**config.mk**
```make
export PLATFORM = ihp-sg13g2
export DESIGN_NAME = fir_coeff_loader
export DESIGN_NICKNAME = d
export VERILOG_FILES = /design/src/rtl/fir_coeff_pkg.sv /design/src/rtl/fir_coeff_ram_if.sv /design/src/rtl/fir_coeff_loader.sv
export SDC_FILE = /design/constraint.sdc
export NUM_CORES = 1
export LEC_CHECK = 0
export BUFFER_PORTS_ARGS = -buffer_cell sg13g2_buf_2
export CAP_MARGIN = 10
export CORE_MARGIN = 22
export CORE_UTILIZATION = 51
export DETAILED_ROUTE_END_ITERATION = 12
export PLACE_DENSITY = 0.83
export SLEW_MARGIN = 20
export SYNTH_ARGS = -nofsm -noshare
export SYNTH_HDL_FRONTEND = slang
export SYNTH_SLANG_ARGS = --single-unit
```
**constraint.sdc**
```tcl
create_clock -name iClk_12M -period 1.4 [get_ports iClk_12M]
set_input_delay 0.14 -clock iClk_12M [delete_from_list [all_inputs] [get_ports iClk_12M]]
set_output_delay 0.14 -clock iClk_12M [all_outputs]
set_load 0.02 [all_outputs]
```
**src/rtl/fir_coeff_pkg.sv**
```systemverilog
// fir_coeff_pkg: shared constants, state type and address helper for the FIR
// coefficient loader and its RAM bus register stage.
package fir_coeff_pkg;

  localparam int unsigned NUM_TAPS  = 33;  // coefficients per load
  localparam int unsigned BASE_ADDR = 2;   // RAM address of tap 1
  localparam int unsigned DATA_W    = 16;  // coefficient width
  localparam int unsigned ADDR_W    = 6;   // RAM address width

  // StCheck is only reachable when COEFF_CHECKSUM_EN is defined.
  typedef enum logic [2:0] {
    StIdle  = 3'd0,
    StWrite = 3'd1,
    StRead  = 3'd2,
    StDone  = 3'd3,
    StCheck = 3'd4
  } loaderState_t;

  // RAM address of zero-based tap k (unsigned, wraps at ADDR_W bits).
  function automatic logic [ADDR_W-1:0] tapAddr(input logic [ADDR_W-1:0] k);
    return ADDR_W'(BASE_ADDR) + k;
  endfunction

endpackage

```
**src/rtl/fir_coeff_ram_if.sv**
```systemverilog
// fir_coeff_ram_if: registers the coefficient-RAM bus from the loader FSM's
// per-cycle command. With no command the bus is driven idle (deselected, read,
// address and data zero).
//
// Ports:
//   iClk_12M  - system clock
//   iRsn      - asynchronous active-low reset
//   iCmdEn    - a RAM access is requested this cycle
//   iCmdWr    - 1 = write access, 0 = read access
//   iCmdAddr  - access address
//   iCmdData  - write data (ignored for reads)
//   oCsnRam   - registered chip select, active low
//   oWrnRam   - registered write enable, active low
//   oAddrRam  - registered address
//   oWrDtRam  - registered write data
module fir_coeff_ram_if
  import fir_coeff_pkg::*;
(
  input  logic              iClk_12M,
  input  logic              iRsn,
  input  logic              iCmdEn,
  input  logic              iCmdWr,
  input  logic [ADDR_W-1:0] iCmdAddr,
  input  logic [DATA_W-1:0] iCmdData,
  output logic              oCsnRam,
  output logic              oWrnRam,
  output logic [ADDR_W-1:0] oAddrRam,
  output logic [DATA_W-1:0] oWrDtRam
);

  always_ff @(posedge iClk_12M or negedge iRsn) begin
    if (!iRsn) begin
      oCsnRam  <= 1'b1;
      oWrnRam  <= 1'b1;
      oAddrRam <= '0;
      oWrDtRam <= '0;
    end else if (iCmdEn) begin
      oCsnRam  <= 1'b0;
      oWrnRam  <= ~iCmdWr;
      oAddrRam <= iCmdAddr;
      oWrDtRam <= iCmdWr ? iCmdData : '0;
    end else begin
      oCsnRam  <= 1'b1;
      oWrnRam  <= 1'b1;
      oAddrRam <= '0;
      oWrDtRam <= '0;
    end
  end

endmodule

```
**src/rtl/fir_coeff_loader.sv**
```systemverilog
// fir_coeff_loader: accepts NUM_TAPS signed coefficients over a valid/ready
// stream, writes them to the FIR coefficient SRAM at BASE_ADDR.., then sweeps
// the same addresses with 2-cycle reads so the filter latches every tap.
// The update flag covers the whole write+read sequence.
//
// Optional feature: define COEFF_CHECKSUM_EN to accept one extra word after
// the coefficients; it must equal their modulo-2^16 sum, otherwise oErr is set
// and the read sweep is skipped. Without the macro oErr is tied low.
//
// Ports:
//   iClk_12M          - system clock
//   iRsn              - asynchronous active-low reset
//   iLoadStart        - start request, honoured only when idle
//   iAbort            - synchronous abort to idle from any state
//   iCoeffValid       - coefficient word valid
//   iCoeffDt          - coefficient word
//   oCoeffReady       - loader accepts a word this cycle
//   oCoeffiUpdateFlag - high for the whole write+read sequence
//   oCsnRam/oWrnRam/oAddrRam/oWrDtRam - registered coefficient-RAM bus
//   oBusy             - high whenever the loader is not idle
//   oDone             - one-cycle pulse when a load completes
//   oErr              - sticky checksum error, cleared by the next load start
module fir_coeff_loader
  import fir_coeff_pkg::*;
(
  input  logic              iClk_12M,
  input  logic              iRsn,
  input  logic              iLoadStart,
  input  logic              iAbort,
  input  logic              iCoeffValid,
  input  logic [DATA_W-1:0] iCoeffDt,
  output logic              oCoeffReady,
  output logic              oCoeffiUpdateFlag,
  output logic              oCsnRam,
  output logic              oWrnRam,
  output logic [ADDR_W-1:0] oAddrRam,
  output logic [DATA_W-1:0] oWrDtRam,
  output logic              oBusy,
  output logic              oDone,
  output logic              oErr
);

  localparam logic [ADDR_W-1:0] LastTap = ADDR_W'(NUM_TAPS - 1);

  if (BASE_ADDR + NUM_TAPS - 1 > (2 ** ADDR_W) - 1) begin : gAddrRangeCheck
    $error("fir_coeff_loader: coefficient addresses exceed the RAM address range");
  end

  loaderState_t      stateQ, stateD;
  logic [ADDR_W-1:0] kQ, kD;
  logic              phaseQ, phaseD;   // second cycle of a 2-cycle tap read
  logic              readyQ, activeQ, doneQ;
  logic              handshake;

  logic              cmdEn, cmdWr;
  logic [ADDR_W-1:0] cmdAddr;
  logic [DATA_W-1:0] cmdData;

`ifdef COEFF_CHECKSUM_EN
  logic [DATA_W-1:0] sumQ, sumD;
  logic              errQ, errD;
`endif

  assign handshake = iCoeffValid && readyQ;

  always_comb begin
    stateD  = stateQ;
    kD      = kQ;
    phaseD  = phaseQ;
    cmdEn   = 1'b0;
    cmdWr   = 1'b0;
    cmdAddr = '0;
    cmdData = '0;
`ifdef COEFF_CHECKSUM_EN
    sumD    = sumQ;
    errD    = errQ;
`endif

    unique case (stateQ)
      StIdle: begin
        if (iLoadStart) begin
          stateD = StWrite;
          kD     = '0;
          phaseD = 1'b0;
`ifdef COEFF_CHECKSUM_EN
          sumD   = '0;
          errD   = 1'b0;
`endif
        end
      end

      StWrite: begin
        if (handshake) begin
          cmdEn   = 1'b1;
          cmdWr   = 1'b1;
          cmdAddr = tapAddr(kQ);
          cmdData = iCoeffDt;
`ifdef COEFF_CHECKSUM_EN
          sumD    = sumQ + iCoeffDt;
`endif
          if (kQ == LastTap) begin
            kD     = '0;
            phaseD = 1'b0;
`ifdef COEFF_CHECKSUM_EN
            stateD = StCheck;
`else
            stateD = StRead;
`endif
          end else begin
            kD = kQ + ADDR_W'(1);
          end
        end
      end

`ifdef COEFF_CHECKSUM_EN
      StCheck: begin
        if (handshake) begin
          if (iCoeffDt != sumQ) begin
            errD   = 1'b1;
            stateD = StDone;
          end else begin
            stateD = StRead;
          end
        end
      end
`endif

      StRead: begin
        // Address is held two cycles so the synchronous RAM read lands
        // before the filter latches the tap.
        cmdEn   = 1'b1;
        cmdAddr = tapAddr(kQ);
        phaseD  = ~phaseQ;
        if (phaseQ) begin
          if (kQ == LastTap) begin
            kD     = '0;
            stateD = StDone;
          end else begin
            kD = kQ + ADDR_W'(1);
          end
        end
      end

      StDone: stateD = StIdle;

      default: stateD = StIdle;
    endcase

    if (iAbort) begin
      stateD  = StIdle;
      cmdEn   = 1'b0;
      cmdWr   = 1'b0;
      cmdAddr = '0;
      cmdData = '0;
    end
  end

  // Status outputs are registered from the next state so they line up with
  // the state itself; the RAM bus lags its command by one register stage.
  always_ff @(posedge iClk_12M or negedge iRsn) begin
    if (!iRsn) begin
      stateQ  <= StIdle;
      kQ      <= '0;
      phaseQ  <= 1'b0;
      readyQ  <= 1'b0;
      activeQ <= 1'b0;
      doneQ   <= 1'b0;
    end else begin
      stateQ  <= stateD;
      kQ      <= kD;
      phaseQ  <= phaseD;
      readyQ  <= (stateD == StWrite) || (stateD == StCheck);
      activeQ <= (stateD != StIdle);
      doneQ   <= (stateQ == StDone) && !iAbort;
    end
  end

`ifdef COEFF_CHECKSUM_EN
  always_ff @(posedge iClk_12M or negedge iRsn) begin
    if (!iRsn) begin
      sumQ <= '0;
      errQ <= 1'b0;
    end else begin
      sumQ <= sumD;
      errQ <= errD;
    end
  end
  assign oErr = errQ;
`else
  assign oErr = 1'b0;
`endif

  assign oCoeffReady       = readyQ;
  assign oCoeffiUpdateFlag = activeQ;
  assign oBusy             = activeQ;
  assign oDone             = doneQ;

  fir_coeff_ram_if uRamIf (
    .iClk_12M (iClk_12M),
    .iRsn     (iRsn),
    .iCmdEn   (cmdEn),
    .iCmdWr   (cmdWr),
    .iCmdAddr (cmdAddr),
    .iCmdData (cmdData),
    .oCsnRam  (oCsnRam),
    .oWrnRam  (oWrnRam),
    .oAddrRam (oAddrRam),
    .oWrDtRam (oWrDtRam)
  );

endmodule

```
==> metrics.md, run 1 <==
| Metric | Value |
|---|---|
| Run status | completed |
| # DRC | 0 |
| Max Cap Violations | 0 |
| Util after Layout | 0.634 |
| Reg2Reg Depth | 5 |
| IO Count | 50 |
| Post-route clock period utilization | 0.774 |
| Crit path kind | reg2reg |
| Total number of vias | 1139 |
| Die Span X | 118 um |
| Fillers | 275 |
| H-tree levels | 3 |
| End point of the critical path | kQ[3] |
| Placed cells | 190 |
| Tap cell count | 0 |
| Fin area | 3370 sq um |
| Layout Nets | 222 |
| Post-DP HPWL | 4110 um |
| Slew headroom | 0.904 |
| Top cells by count, synth | 36 x dfrbpq_1, 18 x and2_1, 12 x nor2_1 |
| First-pass GRT wire length | 7740 um |
| Worst flop-to-flop path startpoint | stateQ[0] |
| Routability cong. | 0.608 |
| # resized after CTS | 0 |
| Final setup vio count | 0 |
| Sequential cell area | 1760 sq um |
| Unique masters post-synth | 34 |
| Critical path required time | 1.50 ns |
| Metal3 usage | 0.0803 |
| Mapped Cells | 139 |
| Sequential fraction of the synthesis area | 0.625 |
| Clk pin slew, worst setup/hold paths | 0.04 ns |
| Busiest metal layer after global routing | Metal2 |
| Crit path launch | stateQ[0] |
| Setup WS pre-CTS | 0.344 ns |
| CP peak stage delay | 0.24 ns |
| Worst VDD drop | 3.83 mV |
| Syn Nets | 160 |
| GRT overflow | 0 |
| Mapped Area | 2820 sq um |
| Crit-path max FO | 6 |
| 1st-iter DRT viols | 77 |
| Clock Sinks | 36 |
| Worst Tran Pin Value | 0.242 ns |
| Max-fanout violation count | 0 |
| GR Util Metal4 | 0 |
| Startpoint class of the critical path | flop |
| WP data arrival | 1.19 ns |
| Area taken by multi-input logic gates | 876 sq um |
| CTS tree | done |
| Final WL | 5140 um |
| CTS Buf Count | 9 |
| Post-Place Cell Area | 3210 sq um |
| Placement Rows | 19 |
| Pleak | 139 nW |
| Fin. max-slew vios | 0 |
| Largest net degree at the start of global routing | 9 |
| Pwr Total | 2.22 mW |
| Worst-path cell chain | nor2b_2, a22oi_1, buf_1, nor4_1, nand2b_1 |
| Yosys reg bits | 36 |
| WP buf/inv | 1 |
| Initial antenna violation count | 0 |
| Number of diodes | 0 |
| WHS | 0.0643 ns |
| Die Ht | 118 um |
| Achievable Freq | 923 MHz |
| Via density | 5.61 |
| Final min period | 1.08 ns |
| Unrepaired setup endpoints after global routing | no |
| PD cells | 660 nW/um^2 |
| Post-synth top flop | dfrbpq_1 |
| Wire per inst | 25.3 um |
| Share of cells above drive strength 1 | 0.315 |
| Avg Synthesized Cell Area | 20.3 sq um |
| Clk Latency, worst-skew pair | 0.22 ns |
| 1st-pass router iterations | 4 |
| Setup bufs post-CTS | 0 |
| Setup total negative slack | 0 ns |
| Crit-path slowest cell | dfrbpq_1 |
| Reg2Reg Capture Point | kQ[3] |
| Synth Warn # | 1 |
| Die area | 14000 sq um |
| CTS max path bufs | 2 |
| Top post-synthesis cells by area | dfrbpq_1 63%, and2_1 5.8%, nor2_1 3.1% |
| Family with the most delay on the worst path | simple AND/OR/NAND/NOR gates |
| Crit end category | flop |
| Antenna Nets Post-Route | 0 |
| GRT Util Overall | 0.0530 |
| Clk_skew | 0.00442 ns |
| GR Util Metal2 | 0.139 |
| Root Buffer | buf_4 |
| HP Class | in2reg |
| Initial Util | 0.531 |
| Final worst setup slack | 0.317 ns |
| Yosys top cell area share | 0.625 |
| Vias in the first global route | 1127 |
| Fin cells | 203 |
| Final Hold Fails | 0 |
| Critical path depth | 5 |
| CTS Hold Bufs | 0 |
| CORE AREA | 5310 sq um |
| Most common cell in the netlist | dfrbpq_1 |
| Port Buffers | 48 |
| Flop2flop setup slack | 0.32 ns |
| Area grow syn2layout | 19.3% |
| Synth area leader | dfrbpq_1 |
==> routing by layer <==
metal / share of wire / vias up / routed length [um]
Metal4: 0.025 / 0 / 129
Metal1: - / 606 / -
Metal5: 0 / - / 0
Metal2: 0.52 / 505 / 2680
Metal3: 0.45 / 28 / 2330
==> power breakdown <==
part / total, mW / internal (mW) / switching [mW]
sequential: 1.50 / 1.47 / 0.0308
combinational: 0.252 / 0.109 / 0.143
clock: 0.473 / 0.244 / 0.230
total: 2.22 / 1.82 / 0.404
==> area by class of cell <==
type,count,area share
clock inverter,4,0.00647
multi-input combinational,85,0.260
inverter,8,0.0129
sequential,36,0.524
timing repair buffer,60,0.155
clock buffer,9,0.0388
tie,1,0.00216
==> worst register-to-register path, stage delays in order, from the launching register on <==
cell and delay, ns:
dfrbpq_1 0.24, nor2b_2 0.16, a22oi_1 0.15, buf_1 0.16
nor4_1 0.17, nand2b_1 0.10
==> cell usage in the layout (no fill, tap or decap), types with 2 or more instances in the layout <==
cell,instances
a21o_1,2
a21oi_1,4
a22oi_1,2
and2_1,18
buf_1,12
buf_2,48
buf_4,9
dfrbpq_1,36
inv_1,12
mux2_1,3
nand2_1,5
nand2b_1,5
nand3_1,3
nand3b_1,2
nor2_1,12
nor2b_1,4
nor3_1,3
nor4_1,2
o21ai_1,4
xnor2_1,3
xor2_1,2
==> registers in the layout, indices dropped and copies added, names as in the netlist, 2 cells and up <==
name and cells:
kQ 6, stateQ 2, uRamIf.oAddrRam 6, uRamIf.oWrDtRam 16
==> how the worst min path moves through the flow <==
stage                 start                  end  slack [ns]  cells after the start
3_3_place_gp    iCoeffDt[2]   uRamIf.oWrDtRam[2]        0.29                      2
2_1_floorplan        iAbort            stateQ[1]        0.20                      1
6_report        iCoeffDt[5]   uRamIf.oWrDtRam[5]        0.06                      2
5_1_grt         iCoeffDt[2]   uRamIf.oWrDtRam[2]        0.05                      2
4_1_cts         iCoeffDt[5]   uRamIf.oWrDtRam[5]        0.06                      2
3_5_place_dp   iCoeffDt[13]  uRamIf.oWrDtRam[13]        0.29                      2
==> cell families (layout without fill, tap and decap cells) <==
kind of cell,count (synthesis),count (layout),share of synthesized area
AOI/OAI and AO/OA,14,14,0.0527
xor gates and xnor gates,5,5,0.0257
buffers and inverters,17,81,0.0617
DFF,36,36,0.625
muxes,3,3,0.0193
other,1,1,0.00257
and+or+nand+nor,63,63,0.213
Power figures use the tool's default switching activity.
==> run 2, diff against run 1 <==
- clock period: 1.4 -> 1 ns (I/O delays scaled with it)
==> metrics.md, run 2 (synthesized netlist as in run 1, its figures left out) <==
| Metric | Value |
|---|---|
| End point of the critical path | oBusy |
| Worst flop-to-flop path startpoint | kQ[3] |
| Share of cells above drive strength 1 | 0.341 (+0.0259) |
| Clk Latency, worst-skew pair | 0.22 ns (about the same) |
| 1st-iter DRT viols | 100 (+30%) |
| Max reg flops | 16 (unchanged) |
| IO Count | 50 (unchanged) |
| Final min period | 0.981 ns (-0.103 ns) |
| Initial antenna violation count | 0 (unchanged) |
| Largest net degree at the start of global routing | 9 (unchanged) |
| Port Buffers | 48 (unchanged) |
| Clk_skew | 0.00450 ns (+0.0000818 ns) |
| Pleak | 136 nW (-2.3%) |
| Achievable Freq | 1020 MHz (+10%) |
| Worst-path cell chain | nor4_2, nand4_1, a21oi_2, nand2b_1 |
| Most common cell after layout, fill and taps aside | buf_2 |
| Critical path depth | 4 (-1) |
| Fin area | 3470 sq um (+3.1%) |
| Max-fanout violation count | 0 (unchanged) |
| Die Span X | 118 um (unchanged) |
| Tap cell count | 0 (unchanged) |
| Wire per inst | 25.0 um (-1.2%) |
| Final WL | 5350 um (+4.1%) |
| Unrepaired setup endpoints after global routing | yes |
| PD cells | 907 nW/um^2 (+37%) |
| CTS tree | done |
| Root Buffer | buf_4 |
| CORE AREA | 5310 sq um (unchanged) |
| Final setup vio count | 0 (unchanged) |
| Startpoint class of the critical path | flop |
| Flop2flop setup slack | 0.02 ns (-0.30 ns) |
| Die area | 14000 sq um (unchanged) |
| Antenna Nets Post-Route | 0 (unchanged) |
| Slew headroom | 0.903 (about the same) |
| Crit end category | flop |
| Run status | completed |
| Final Hold Fails | 0 (unchanged) |
| Worst Tran Pin Value | 0.243 ns (+0.000916 ns) |
| Via density | 5.49 (-2.1%) |
| Crit-path max FO | 6 (unchanged) |
| CTS max path bufs | 2 (unchanged) |
| Clk pin slew, worst setup/hold paths | 0.04 ns (about the same) |
| Metal2 Wirelength | 2920 um (+9.1%) |
| Util after Layout | 0.654 (+0.0198) |
| Post-route clock period utilization | 0.981 (+0.207) |
| First-pass GRT wire length | 8190 um (+5.9%) |
| Routed wl Metal4 | 87 um (-33%) |
| Number of diodes | 0 (unchanged) |
| Fin cells | 214 (+5.4%) |
| WP data arrival | 1.08 ns (-0.11 ns) |
| Max Cap Violations | 0 (unchanged) |
| Routability cong. | 0.607 (-0.13%) |
| Reg with most FFs | uRamIf.oWrDtRam |
| Area grow syn2layout | 23.0% |
| 1st-pass router iterations | 4 (unchanged) |
| CP peak stage delay | 0.22 ns (-0.02 ns) |
| Crit path kind | reg2reg |
| Vias in the first global route | 1224 (+8.6%) |
| Reg2Reg Capture Point | oBusy |
| H-tree levels | 3 (unchanged) |
| Commonest non-fill, non-tap cells in the layout | 52 x buf_2, 33 x dfrbpq_1, 19 x buf_1 |
| # DRC | 0 (unchanged) |
| Clock Sinks | 36 (unchanged) |
| Metal3 Routed Length | 2340 um (+0.56%) |
| HP Class | in2reg |
| Initial Util | 0.531 (unchanged) |
| WP buf/inv | 0 (-1) |
| Post-DP HPWL | 4200 um (+2.2%) |
| Family with the most delay on the worst path | simple AND/OR/NAND/NOR gates |
| Crit path launch | kQ[3] |
| Die Ht | 118 um (unchanged) |
| Worst VDD drop | 13.1 mV (+240%) |
| Total number of vias | 1175 (+3.2%) |
| Layout Nets | 233 (+5.0%) |
| Biggest registers after layout | uRamIf.oWrDtRam: 16 flops, kQ: 6 flops, uRamIf.oAddrRam: 6 flops |
| Placement Rows | 19 (unchanged) |
| Placed cells | 196 (+3.2%) |
| Fin. max-slew vios | 0 (unchanged) |
| Reg2Reg Depth | 4 (-1) |
| Post-Place Cell Area | 3260 sq um (+1.4%) |
| CTS Buf Count | 9 (unchanged) |
| Crit-path slowest cell | dfrbpq_2 |
| Critical path required time | 1.10 ns (-0.40 ns) |
| GRT overflow | 0 (unchanged) |
| GRT Util Overall | 0.0553 (+0.00229) |
-- run 2: area by class of cell --
class | count | area [sq um]
inverter | 8 | 43.5
tie | 1 | 7.26
sequential | 36 | 1770
fill | 255 | 1840
clock buffer | 9 | 131
timing repair buffer | 71 | 610
clock inverter | 4 | 21.8
multi-input combinational | 85 | 889
-- run 2: how the worst min path moves through the flow --
stage	slack, ns	startpoint	end	depth (start not counted)
after floorplan	0.16	iAbort	stateQ[1]	1
after global placement	0.25	iCoeffDt[1]	uRamIf.oWrDtRam[1]	2
after detailed placement	0.25	iCoeffDt[12]	uRamIf.oWrDtRam[12]	2
after CTS	0.02	iCoeffDt[12]	uRamIf.oWrDtRam[12]	2
after global routing	0.006	iCoeffDt[13]	uRamIf.oWrDtRam[13]	2
final	0.03	iCoeffDt[10]	uRamIf.oWrDtRam[10]	2
-- run 2: repair_timing --
action,in CTS,in global routing
hold buffers,0,0
pin swaps,4,7
resized for setup,0,9
setup buffers,0,5
setup endpoints to repair,2,12
-- run 2: worst register-to-register path: cells and delay by family, from the launching register on --
family | cells | stage delay [ns]
AO/OA/AOI/OAI | 1 | 0.13
flip-flops | 1 | 0.22
AND/OR/NAND/NOR | 3 | 0.52
-- run 2: layer usage --
layer	vias to the layer above	track usage	share of wire
Metal1	631	-	-
Metal2	521	0.144	0.55
Metal3	23	0.0844	0.44
Metal4	0	0	0.016
Metal5	-	0	0
-- run 2: per-stage QoR --
step	TNS (ns)	power, mW	setup WS [ns]	hold slack [ns]
final	0	3.15	0.0194	0.0279
after global routing	-0.165	3.27	-0.0538	0.00575
after CTS	0	3.14	0.00528	0.0222
after detailed placement	-0.0152	2.49	-0.0124	0.253
after global placement	0	2.47	0.0372	0.250
after floorplan	0	2.39	0.0372	0.158
-- run 2: where the power goes --
group	total (mW)	switching (mW)	internal, mW
sequential	2.09	0.0364	2.06
combinational	0.403	0.223	0.179
clock	0.653	0.312	0.341
